**src/rtl/dup_txctrl.sv**
```systemverilog
// DUP11 transmit sequencer: TXDBUF holding register, LSB-first shifter,
// CRC-16 generation/append, abort flag sequence and underrun detection.
module dup_txctrl #(
  parameter logic [15:0] CRCPOLY = 16'hA001,
  parameter logic [15:0] CRCINIT = 16'h0000
) (
  input  logic       clk,
  input  logic       rst,
  input  logic       dupINIT,
  input  logic       dupSEND,
  input  logic       txCLKEN,
  input  logic       txdbufWRITE,
  input  logic       devLOBYTE,
  input  logic [7:0] dupTXDAT,
  input  logic       dupTXSOM,
  input  logic       dupTXEOM,
  input  logic       dupTXABRT,
  output logic       dupTXD,
  output logic       dupTXDONE,
  output logic       dupTXACT,
  output logic       dupTXCRC,
  output logic       dupTXDLATE
);

  typedef enum logic [1:0] {IDLE, DATA, CRC, ABORT} state_t;

  state_t      state, state_n;
  logic [4:0]  cnt, cnt_n;
  logic [15:0] sh, sh_n;
  logic [15:0] crc, crc_n;
  logic        txd, txd_n;
  logic        full, full_n;
  logic [7:0]  dat;
  logic        som, eom, abrt;
  logic        inmsg, inmsg_n;
  logic        dlate, dlate_n;

  logic        load, avail, take;
  logic [4:0]  last;
  logic [15:0] base_crc;
  logic        base_msg;

  function automatic logic [15:0] crc_step(input logic [15:0] c,
                                           input logic b);
    logic fb;
    fb = c[0] ^ b;
    return (c >> 1) ^ (fb ? CRCPOLY : 16'h0000);
  endfunction

  // A load in the same cycle hides the buffer from the shifter.
  assign load  = txdbufWRITE & devLOBYTE;
  assign avail = full & ~load;
  assign last  = (state == CRC) ? 5'd16 : 5'd8;

  always_ff @(posedge clk or posedge rst) begin
    if (rst) begin
      state <= IDLE;
      cnt   <= 5'd0;
      sh    <= 16'h0000;
      crc   <= CRCINIT;
      txd   <= 1'b1;
      full  <= 1'b0;
      inmsg <= 1'b0;
      dlate <= 1'b0;
    end else if (dupINIT) begin
      state <= IDLE;
      cnt   <= 5'd0;
      sh    <= 16'h0000;
      crc   <= CRCINIT;
      txd   <= 1'b1;
      full  <= 1'b0;
      inmsg <= 1'b0;
      dlate <= 1'b0;
    end else begin
      state <= state_n;
      cnt   <= cnt_n;
      sh    <= sh_n;
      crc   <= crc_n;
      txd   <= txd_n;
      full  <= full_n;
      inmsg <= inmsg_n;
      dlate <= dlate_n;
    end
  end

  always_ff @(posedge clk or posedge rst) begin
    if (rst) begin
      dat  <= 8'h00;
      som  <= 1'b0;
      eom  <= 1'b0;
      abrt <= 1'b0;
    end else if (load && !dupINIT) begin
      dat  <= dupTXDAT;
      som  <= dupTXSOM;
      eom  <= dupTXEOM;
      abrt <= dupTXABRT;
    end
  end

  always_comb begin
    state_n  = state;
    cnt_n    = cnt;
    sh_n     = sh;
    crc_n    = crc;
    txd_n    = txd;
    full_n   = full;
    inmsg_n  = inmsg;
    dlate_n  = dlate;
    take     = 1'b0;
    base_crc = crc;
    base_msg = inmsg;

    case (state)
      IDLE: begin
        txd_n = 1'b1;
        if (txCLKEN && dupSEND && avail)
          take = 1'b1;
      end
      default: begin
        if (txCLKEN) begin
          if (cnt == last) begin
            // CRC and abort sequences close the message.
            if (state != DATA) begin
              base_crc = CRCINIT;
              base_msg = 1'b0;
            end
            crc_n   = base_crc;
            inmsg_n = base_msg;
            if (dupSEND && avail) begin
              take = 1'b1;
            end else begin
              state_n = IDLE;
              txd_n   = 1'b1;
              cnt_n   = 5'd0;
              if (base_msg && !avail)
                dlate_n = 1'b1;
            end
          end else begin
            cnt_n = cnt + 5'd1;
            sh_n  = sh >> 1;
            txd_n = (state == ABORT) ? 1'b1 : sh[1];
            if (state == DATA)
              crc_n = crc_step(crc, sh[1]);
          end
        end
      end
    endcase

    if (take) begin
      full_n = 1'b0;
      cnt_n  = 5'd1;
      if (abrt) begin
        state_n = ABORT;
        txd_n   = 1'b1;
        crc_n   = CRCINIT;
      end else if (eom) begin
        state_n = CRC;
        sh_n    = base_crc;
        txd_n   = base_crc[0];
        crc_n   = base_crc;
      end else begin
        state_n = DATA;
        sh_n    = {8'h00, dat};
        txd_n   = dat[0];
        crc_n   = crc_step(som ? CRCINIT : base_crc, dat[0]);
        if (som)
          inmsg_n = 1'b1;
      end
    end

    if (load)
      full_n = 1'b1;
  end

  assign dupTXD     = txd;
  assign dupTXDONE  = ~full;
  assign dupTXACT   = (state != IDLE);
  assign dupTXCRC   = crc[0];
  assign dupTXDLATE = dlate;

endmodule

```
**config.mk**
```make
export PLATFORM = ihp-sg13g2
export DESIGN_NAME = dup_txctrl
export DESIGN_NICKNAME = d
export VERILOG_FILES = /design/src/rtl/dup_txctrl.sv
export SDC_FILE = /design/constraint.sdc
export NUM_CORES = 1
export LEC_CHECK = 0
export ABC_AREA = 1
export BUFFER_PORTS_ARGS = -buffer_cell sg13g2_buf_2
export CAP_MARGIN = 5
export CORE_MARGIN = 18
export CORE_UTILIZATION = 38
export DETAILED_ROUTE_END_ITERATION = 10
export SLEW_MARGIN = 20
export SYNTH_ARGS = -nofsm -noshare
export SYNTH_HDL_FRONTEND = slang
export SYNTH_SLANG_ARGS = --single-unit
```
**constraint.sdc**
```tcl
create_clock -name clk -period 4.6 [get_ports clk]
set_input_delay 1.15 -clock clk [delete_from_list [all_inputs] [get_ports clk]]
set_output_delay 1.15 -clock clk [all_outputs]
set_load 0.02 [all_outputs]
```
==> summary.md, run 1 <==
| Metric | Value |
|---|---|
| Status | complete, no violations |
| Post-DP Area | 5848 µm² |
| Max-fanout violation count | 0 |
| Post-CTS setup buffers | 0 |
| Maximum VDD drop | 0.002472 V |
| Worst hold path class | flop to flop |
| Final setup slack of the worst path | 2.108 ns |
| Comb pwr share | 0.140 |
| GP Congestion | 0.5177 |
| Setup TNS | 0 ns |
| Vias in the first global route | 2919 |
| TritonCTS clock tree | done |
| Fmax | 401.3 MHz |
| Input/output buffers | 22 |
| Element type at the critical path start | primary input |
| Post-Syn Nets | 414 |
| Flops & latches, synth | 53 |
| Psw | 0.2097 mW |
| Share of cells above drive strength 1 | 0.09234 |
| CTS buffer count | 9 |
| Clk pwr share | 0.172 |
| Initial antenna violation count | 0 |
| Endpoints failing setup | 0 |
| Synth unique cells | 24 |
| Rel. slew slack | 0.8503 |
| Core ar. | 14120 µm² |
| N_taps | 0 |
| CP Max Fanout | 7 |
| Critical path class | primary input to flop |
| Height of the die | 156.9 µm |
| # rows | 31 |
| Yosys warns | 1 |
| Hold-fix buffers, CTS | 0 |
| Non-filler cells, final | 444 |
| Mapped Area | 5558 µm² |
| Sequential share of power | 0.688 |
| Post-DRT Antenna Nets | 0 |
| CTS max path bufs | 2 |
| Sw frac | 0.2046 |
| Die Area | 24630 µm² |
| Drt first-iter violations | 194 |
| Drc violations | 0 |
| IO Pins | 23 |
| Max cap viols | 0 |
| Area Growth Syn to Fin | 7.868% |
| First drt pass iteration count | 4 |
| CTS root buf | buf_4 |
| Worst Clk Skew | 0.008424 ns |
| Hold_ws | 0.2848 ns |
| Cell internal pwr | 0.8147 mW |
| Crit path launch | devLOBYTE |
| Crit end category | flop |
| Synth Instances | 396 |
| Global-route wire length before repair | 17.92 mm |
| Routed len/inst | 24.45 µm |
| Seq/Total Area, Yosys | 0.4672 |
| Routed wire length | 10.86 mm |
| Req. time, crit path | 4.70 ns |
| Slew of the pin with the lowest slew margin | 0.3754 ns |
| Critical Path AT | 2.60 ns |
| Congestion Overflow GR | 0 |
| Worst-path clk slew | 0.05 ns |
| Clock latency on the worst-skew pair | 0.24 ns |
| Post-Place Cells | 432 |
| Nets | 461 |
| PD cells | 171.0 nW/µm² |
| Leak Pwr | 526.8 nW |
| Post-route cell area | 5995 µm² |
| HPWL Detailed | 8.375 mm |
| Routed via count | 2915 |
| Fin util | 0.4246 |
| Vias/cell | 6.565 |
| Final Hold Vio Count | 0 |
| Total power draw | 1.025 mW |
| Antenna diodes | 0 |
| Largest net degree at the start of global routing | 9 |
| Launching point of the worst reg2reg path | state[1] |
| Total GRT Usage | 0.06327 |
| Min Tclk post-route | 2.492 ns |
| RSZ-0062 raised after global routing | no |
| Synthesized area per cell | 14.03 µm² |
| # resized after CTS | 0 |
| CTS sink count | 53 |
| Period utilisation layout | 0.5418 |
| Fill cells | 893 |
| Hold wc startpoint | dupTXDLATE |
| Slew Viols, Final | 0 |
| Pre-CTS setup slack | 1.868 ns |
| Htree depth | 3 |
| Die Wd | 156.9 µm |
| Initial core utilization | 0.3937 |
-- cell type report --
class | instances | area, µm² | share of cell area
repair buffers | 53 | 424.6 | 0.07082
inverters | 54 | 299.4 | 0.04994
flip-flops and latches | 53 | 2596 | 0.4331
clock inverters | 3 | 16.33 | 0.002724
clock buffers | 9 | 130.6 | 0.02179
multi-input cells | 272 | 2527 | 0.4216
-- power groups by stage --
stage	registers [mW]	clock network, mW	logic, mW
3_5_place_dp	0.715	0	0.142
4_1_cts	0.705	0.181	0.143
2_1_floorplan	0.708	0	0.107
5_1_grt	0.709	0.200	0.161
3_3_place_gp	0.714	0	0.141
6_report	0.705	0.176	0.143
-- state kept, by name, indices dropped and copies added (netlist names) --
signal / cells
som: 1
abrt: 1
cnt: 5
inmsg: 1
eom: 1
dat: 8
dupTXD: 1
sh: 15
crc: 16
full: 1
state: 2
dupTXDLATE: 1
-- worst max-delay path, stage by stage --
cell     delay [ns]
buf_2          0.06
a21oi_1        0.09
and3_1         0.18
nand2_2        0.14
nor2_2         0.18
inv_1          0.07
nor2_1         0.23
buf_1          0.22
nand3_1        0.11
nand3_1        0.06
nand2_1        0.05
o21ai_1        0.05
-- per-layer routing --
layer   track usage  wire length [µm]  vias to the layer above
Metal5            0                41                        -
Metal3      0.09778              4773                       94
Metal2       0.1618              5567                     1333
Metal1            -                 -                     1485
Metal4    0.0007463               474                        3
-- layout by cell type, fill, tap and decap left out, types with 4 or more instances in the layout --
cell type  Yosys  layout
a22oi_1        9       9
xnor2_1        4       4
nand3_1       43      43
a21oi_1       39      39
nor2_1        20      20
buf_1         14      31
a221oi_1       7       7
nand2_1       56      56
inv_1         51      54
mux2_1         7       7
buf_4          1       9
nor3_1         8       8
dfrbpq_1      53      53
a21o_1         8       8
nand2_2        4       4
o21ai_1       55      55
buf_2          2      22
-- kinds of logic (layout without fill, tap and decap cells) --
logic type,after synthesis,after routing,share of synthesized area
XOR/XNOR,4,4,0.01045
flip-flops,53,53,0.4672
buffers and inverters,71,119,0.07803
multiplexers,7,7,0.02285
AND/OR/NAND/NOR,143,143,0.2139
AO/OA/AOI/OAI,118,118,0.2076
-- path summary, 6_finish.rpt --
check,endpoint,cells after the start,slack [ns]
worst max-delay path,crc[6],12,2.11
min in group asynchronous,dat[3],2,1.17
max in group asynchronous,crc[15],5,2.64
worst min-delay path,dupTXDLATE,2,0.28
worst max register to register,crc[6],15,2.71
worst min register to register,dupTXDLATE,2,0.28
-- synthesized netlist by cell type, drive strengths merged --
| master | n | area, µm² |
|---|---|---|
| a21o | 8 | 101.6 |
| nor2 | 23 | 177.8 |
| mux2 | 7 | 127.0 |
| nand3b | 1 | 12.70 |
| buf | 17 | 134.3 |
| a221oi | 7 | 101.6 |
| nand2 | 60 | 450.0 |
| a22oi | 9 | 97.64 |
| nand3 | 43 | 390.1 |
| o21ai | 55 | 499.0 |
| nand2b | 1 | 9.072 |
| inv | 54 | 299.4 |
| a21oi | 39 | 353.8 |
| xnor2 | 4 | 58.06 |
| dfrbpq | 53 | 2596 |
| nand4 | 3 | 32.66 |
| nor3 | 8 | 72.58 |
| nor2b | 2 | 18.14 |
| and3 | 2 | 25.40 |
Power figures use the tool's default switching activity.
==> run 2, diff against run 1 <==
clock period = 2.38 ns   (was 4.6 ns; I/O delays follow)
==> run 2 against run 1 <==
Against the previous run:
- largest power group unchanged
- core utilization up 0.40 points
- critical path type is now flop to flop
- global-route usage barely moved
- hold slack gained 0.0061 ns
- critical path depth increased by 3
- flip-flop and latch count stayed put
- largest cell class unchanged
- total power increased by 93%
- design area rose by 0.94%
- wire length rose by 0.41%
- via count decreased by 0.41%
- clock power up 88%
- die area stayed put
==> summary.md, run 2 (same netlist as run 1, synthesis figures left out) <==
| Metric | Value |
|---|---|
| Status | complete, no violations |
| First drt pass iteration count | 4 (unchanged) |
| Slowest cell on crit path | dfrbpq_1 |
| Initial antenna violation count | 0 (unchanged) |
| Worst r2r dst | crc[12] |
| Most frequent cells in the layout | nand2_1, o21ai_1, inv_1, dfrbpq_1, nand3_1 |
| Input/output buffers | 22 (unchanged) |
| Drt first-iter violations | 181 (-6.7%) |
| Max FFs per register | 16 (unchanged) |
| Element type at the critical path start | flop |
| CTS buffer count | 9 (unchanged) |
| CTS root buf | buf_4 |
| Hold wc startpoint | dupTXDLATE |
| CTS max path bufs | 2 (unchanged) |
| Die Wd | 156.9 µm (unchanged) |
| Maximum VDD drop | 0.002045 V (-17%) |
| Post-DRT Antenna Nets | 0 (unchanged) |
| Hold path endpoint | dupTXDLATE |
| Share of cells above drive strength 1 | 0.09756 (+0.005219) |
| # rows | 31 (unchanged) |
| Critical path class | flop to flop |
| Htree depth | 3 (unchanged) |
| Largest stage delay, worst path | 0.22 ns (about the same) |
| Crit end category | flop |
| Worst-path clk slew | 0.05 ns (about the same) |
| Routed Metal4 length | 477 µm (+0.63%) |
| Most common cell after layout, fill and taps aside | nand2_1 |
| Core ar. | 14120 µm² (unchanged) |
| Nets | 468 (+1.5%) |
| Area Growth Syn to Fin | 8.880% |
| R2R setup slack | 0.54 ns (-2.17 ns) |
| Post-route cell area | 6051 µm² (+0.94%) |
| Global-route wire length before repair | 17.84 mm (-0.44%) |
| Req. time, crit path | 2.48 ns (-2.22 ns) |
| Worst hold path class | flop to flop |
| Clock latency on the worst-skew pair | 0.23 ns (about the same) |
| Drc violations | 0 (unchanged) |
| Routed via count | 2903 (-0.41%) |
| Critical Path AT | 1.95 ns (-0.65 ns) |
| Routed len/inst | 24.17 µm (-1.1%) |
| Most Frequent Cell on Critical Path | nand2_2 |
| Largest Register | crc |
| Wire length on Metal2 | 5.535 mm (-0.57%) |
| HPWL Detailed | 8.599 mm (+2.7%) |
| Min Tclk post-route | 1.845 ns |
| Metal3 wirelength from detailed routing | 4.887 mm (+2.4%) |
| N_taps | 0 (unchanged) |
| CP top delay family | simple AND/OR/NAND/NOR gates |
| CP Max Fanout | 8 (+1) |
| Worst hold path depth | 2 (unchanged) |
| IO Pins | 23 (unchanged) |
| Rel. slew slack | 0.8538 (+0.003551) |
| Regs by FF count | crc: 16 flops, sh: 15 flops, dat: 8 flops |
| Total GRT Usage | 0.06314 (-0.0001226) |
| Slew Viols, Final | 0 (unchanged) |
| Final setup slack of the worst path | 0.5350 ns (-1.573 ns) |
| Hold-fix buffers, CTS | 0 (unchanged) |
| Slew of the pin with the lowest slew margin | 0.3665 ns (-0.008905 ns) |
| Leak Pwr | 519.1 nW (-1.5%) |
| Max-fanout violation count | 0 (unchanged) |
| CP cell instances | inv_2, nor2_1, nand2_1, nand2_1, nand2_2, nand2_2, nand2_2, inv_2, nor2_2, nand2_2, o21ai_1, nor2_2, buf_1, nand2_1, o21ai_1 |
| GP Congestion | 0.4914 (-5.1%) |
| # resized after CTS | 0 (unchanged) |
| CTS sink count | 53 (unchanged) |
| Pre-CTS setup slack | 0.3385 ns (-1.529 ns) |
| Endpoints failing setup | 0 (unchanged) |
| Final Hold Vio Count | 0 (unchanged) |
| Setup TNS | 0 ns (unchanged) |
| Period utilisation layout | 0.7752 |
| Height of the die | 156.9 µm (unchanged) |
| RSZ-0062 raised after global routing | no |
| Max cap viols | 0 (unchanged) |
| Antenna diodes | 0 (unchanged) |
| PD cells | 326.2 nW/µm² (+91%) |
| Routed wire length | 10.90 mm (+0.41%) |
| Initial core utilization | 0.3937 (unchanged) |
| Launching point of the worst reg2reg path | state[1] |
| Congestion Overflow GR | 0 (unchanged) |
| Post-DP Area | 5904 µm² (+0.96%) |
| Die Area | 24630 µm² (unchanged) |
| Post-CTS setup buffers | 0 (unchanged) |
| Worst Reg2Reg Path Length in Cells | 15 (unchanged) |
| Vias/cell | 6.437 (-2.0%) |
| Crit path buf inv count | 3 (unchanged) |
| Vias in the first global route | 2923 (+0.14%) |
| TritonCTS clock tree | done |
| Worst Clk Skew | 0.004901 ns (-0.003523 ns) |
| Largest net degree at the start of global routing | 9 (unchanged) |
| Fmax | 542.0 MHz |
-- run 2: changes by cell type in the layout (fill, tap and decap cells not counted), sizes merged --
cell	change
buf	+7
-- run 2: area by class of cell --
| cell class | instances | area [µm²] |
|---|---|---|
| Clock buffer | 9 | 130.6 |
| Clock inverter | 3 | 16.33 |
| Fill cell | 905 | 8067 |
| Inverter | 54 | 299.4 |
| Multi-Input combinational cell | 272 | 2527 |
| Sequential cell | 53 | 2596 |
| Timing Repair Buffer | 60 | 480.8 |
-- run 2: metal layers --
layer / vias to the layer above / GRT usage / part of all wire
Metal1: 1496 / - / -
Metal5: - / 0 / 0
Metal3: 82 / 0.1010 / 0.45
Metal4: 0 / 0.0005597 / 0.044
Metal2: 1325 / 0.1573 / 0.51
-- run 2: stage by stage --
| stage | instances | hold WS (ns) | total power, mW | utilization |
|---|---|---|---|---|
| 6_report | 451 | 0.2909 | 1.974 | 0.4286 |
| 2_1_floorplan | 396 | 0.2785 | 1.575 | - |
| 3_5_place_dp | 439 | 0.2773 | 1.660 | 0.4182 |
| 4_1_cts | 451 | 0.2933 | 1.987 | 0.4286 |
| 3_3_place_gp | 439 | 0.2809 | 1.655 | 0.4182 |
| 5_1_grt | 451 | 0.3173 | 2.062 | 0.4286 |
-- run 2: tightest hold or removal path: cells and delay by family, from the launching register on --
family	cells	cell delay [ns]
flops	1	0.19
simple gates	1	0.03
compound gates	1	0.05
-- run 2: power breakdown --
| group | total, mW | switching [mW] | internal, mW |
|---|---|---|---|
| Combinational | 0.280 | 0.166 | 0.115 |
| Clock | 0.330 | 0.186 | 0.143 |
| Sequential | 1.36 | 0.0450 | 1.32 |
-- run 2: how the worst max path moves through the flow --
stage | startpoint | endpoint | depth (start not counted) | slack (ns)
after global placement | devLOBYTE | crc[3] | 13 | 0.39
final | state[1] | crc[12] | 15 | 0.54
after detailed placement | devLOBYTE | crc[12] | 12 | 0.34
after floorplan | rst | abrt | 1 | 0.65
after CTS | state[1] | crc[3] | 16 | 0.55
after global routing | state[1] | crc[11] | 15 | 0.28
==> run 3, diff against run 2 <==
clock period = 1.9 ns   (was 2.38 ns; I/O delays follow)
==> run 3 against run 2 <==
Against the previous run:
- sequential power increased by 26%
- design area increased by 1.0%
- sequential share of layout area decreased by 0.45 points
- clock-buffer cell count unchanged
- highest routed layer is now Metal5
==> summary.md, run 3 (same netlist as run 1, synthesis figures left out) <==
| Metric | Value |
|---|---|
| Status | complete, no violations |
| Most frequent cells in the layout | nand2_1, o21ai_1, inv_1, dfrbpq_1, buf_1 |
| Routed via count | 2962 (+2.0%) |
| Crit end category | flop |
| Antenna diodes | 0 (unchanged) |
| Total power draw | 2.493 mW (+26%) |
| # resized after CTS | 0 (unchanged) |
| Wire length on Metal2 | 5.771 mm (+4.3%) |
| Metal3 wirelength from detailed routing | 4.853 mm (-0.70%) |
| Post-DP Area | 5968 µm² (+1.1%) |
| Final setup slack of the worst path | 0.2285 ns (-0.3065 ns) |
| Drc violations | 0 (unchanged) |
| TritonCTS clock tree | done |
| Post-DRT Antenna Nets | 0 (unchanged) |
| Max FFs per register | 16 (unchanged) |
| Height of the die | 156.9 µm (unchanged) |
| Htree depth | 3 (unchanged) |
| Core ar. | 14120 µm² (unchanged) |
| Clock latency on the worst-skew pair | 0.25 ns (+0.02 ns) |
| Critical Path AT | 1.78 ns (-0.17 ns) |
| Final Hold Vio Count | 0 (unchanged) |
| GP Congestion | 0.4991 (+1.6%) |
| Req. time, crit path | 2.01 ns (-0.47 ns) |
| Worst Clk Skew | 0.01635 ns (+0.01145 ns) |
| Clk pwr share | 0.173 (+0.006) |
| Leak Pwr | 516.5 nW (-0.51%) |
| CTS max path bufs | 2 (unchanged) |
| Max-fanout violation count | 0 (unchanged) |
| Nets | 477 (+1.9%) |
| Most common cell after layout, fill and taps aside | nand2_1 |
| Psw | 0.5158 mW (+30%) |
| Total GRT Usage | 0.06425 (+0.001103) |
| Rel. slew slack | 0.9017 (+0.04792) |
| Sequential share of power | 0.684 (-0.007) |
| Critical path class | flop to flop |
| CTS buffer count | 9 (unchanged) |
| Global-route wire length before repair | 18.00 mm (+0.89%) |
| Initial core utilization | 0.3937 (unchanged) |
| Input/output buffers | 22 (unchanged) |
| Slew Viols, Final | 0 (unchanged) |
| Fill cells | 918 (+1.4%) |
| Sw frac | 0.2069 (+0.005891) |
| Element type at the critical path start | flop |
| Max cap viols | 0 (unchanged) |
| Slew of the pin with the lowest slew margin | 0.2464 ns (-0.1201 ns) |
| PD cells | 407.7 nW/µm² (+25%) |
| Min Tclk post-route | 1.672 ns (-0.1735 ns) |
| Pre-CTS setup slack | 0.07638 ns (-0.2622 ns) |
| N_taps | 0 (unchanged) |
| Worst-path clk slew | 0.05 ns (about the same) |
| Regs by FF count | crc: 16 flops, sh: 15 flops, dat: 8 flops |
| # rows | 31 (unchanged) |
| Worst hold path class | flop to flop |
| Vias in the first global route | 2949 (+0.89%) |
| Setup TNS | 0 ns (unchanged) |
| Maximum VDD drop | 0.002600 V (+27%) |
| RSZ-0062 raised after global routing | no |
| Congestion Overflow GR | 0 (unchanged) |
| CTS sink count | 53 (unchanged) |
| Drt first-iter violations | 220 (+22%) |
| Die Area | 24630 µm² (unchanged) |
| Routed wire length | 11.07 mm (+1.6%) |
| Fmax | 598.3 MHz (+10%) |
| Comb pwr share | 0.143 (about the same) |
| Post-route cell area | 6115 µm² (+1.0%) |
| Cell internal pwr | 1.976 mW (+25%) |
| First drt pass iteration count | 4 (unchanged) |
| Share of cells above drive strength 1 | 0.09348 (-0.004083) |
| Endpoints failing setup | 0 (unchanged) |
| Period utilisation layout | 0.8797 (+0.1045) |
| Routed Metal4 length | 433 µm (-9.2%) |
| Routed len/inst | 24.07 µm (-0.44%) |
| Area Growth Syn to Fin | 10.02% |
| Fin util | 0.4331 (+0.004498) |
| IO Pins | 23 (unchanged) |
| Die Wd | 156.9 µm (unchanged) |
| Post-CTS setup buffers | 0 (unchanged) |
| Hold-fix buffers, CTS | 0 (unchanged) |
| HPWL Detailed | 8.610 mm (+0.12%) |
| Largest Register | crc |
| Vias/cell | 6.439 (about the same) |
| CP Max Fanout | 7 (-1) |
| Largest net degree at the start of global routing | 9 (unchanged) |
| CTS root buf | buf_4 |
| Initial antenna violation count | 0 (unchanged) |
[run 3: worst paths after layout]
path	from	to	slack [ns]	cells past startpoint
min in group asynchronous	rst	dat[3]	0.49	2
min	dupTXDLATE	dupTXDLATE	0.30	2
max reg2reg	state[1]	crc[14]	0.23	14
min reg2reg	dupTXDLATE	dupTXDLATE	0.30	2
max	state[1]	crc[14]	0.23	14
max in group asynchronous	rst	cnt[1]	0.88	4
[run 3: power by group through the flow]
stage               Combinational [mW]  Clock [mW]  Sequential, mW
floorplan                        0.258           0            1.71
global placement                 0.345           0            1.73
detailed placement               0.354           0            1.73
CTS                              0.356       0.443            1.71
global route                     0.401       0.486            1.72
finish                           0.356       0.430            1.71
[run 3: layout make-up]
type | instances | area (µm²) | share of cell area
clock buffer | 9 | 130.6 | 0.02137
clock inverter | 3 | 16.33 | 0.002671
inverter | 54 | 299.4 | 0.04896
multi-input combinational | 272 | 2527 | 0.4134
sequential | 53 | 2596 | 0.4246
timing repair buffer | 69 | 544.3 | 0.08902
[run 3: worst max-delay path, cell delays in order, from the launching register on]
cell      delay (ns)
dfrbpq_1        0.21
inv_2           0.05
nor2_1          0.06
nand2_1         0.04
nand2_1         0.08
nand2_2         0.05
nand2_2         0.09
nand2_2         0.07
inv_2           0.05
nor2_2          0.11
nand2_1         0.09
o21ai_1         0.22
inv_1           0.17
buf_2           0.16
o21ai_1         0.09
[run 3: per-layer routing]
metal,up-vias,share of wire,global-route usage
Metal5,-,0.0011,0
Metal4,2,0.039,0
Metal3,99,0.44,0.1001
Metal2,1338,0.52,0.1640
Metal1,1523,-,-
[run 3: metrics by stage]
stage                     hold slack (ns)  instances
after floorplan                    0.2785        396
after detailed placement           0.2836        448
after global placement             0.2816        448
after global routing               0.3274        460
after CTS                          0.2947        460
final                              0.2959        460
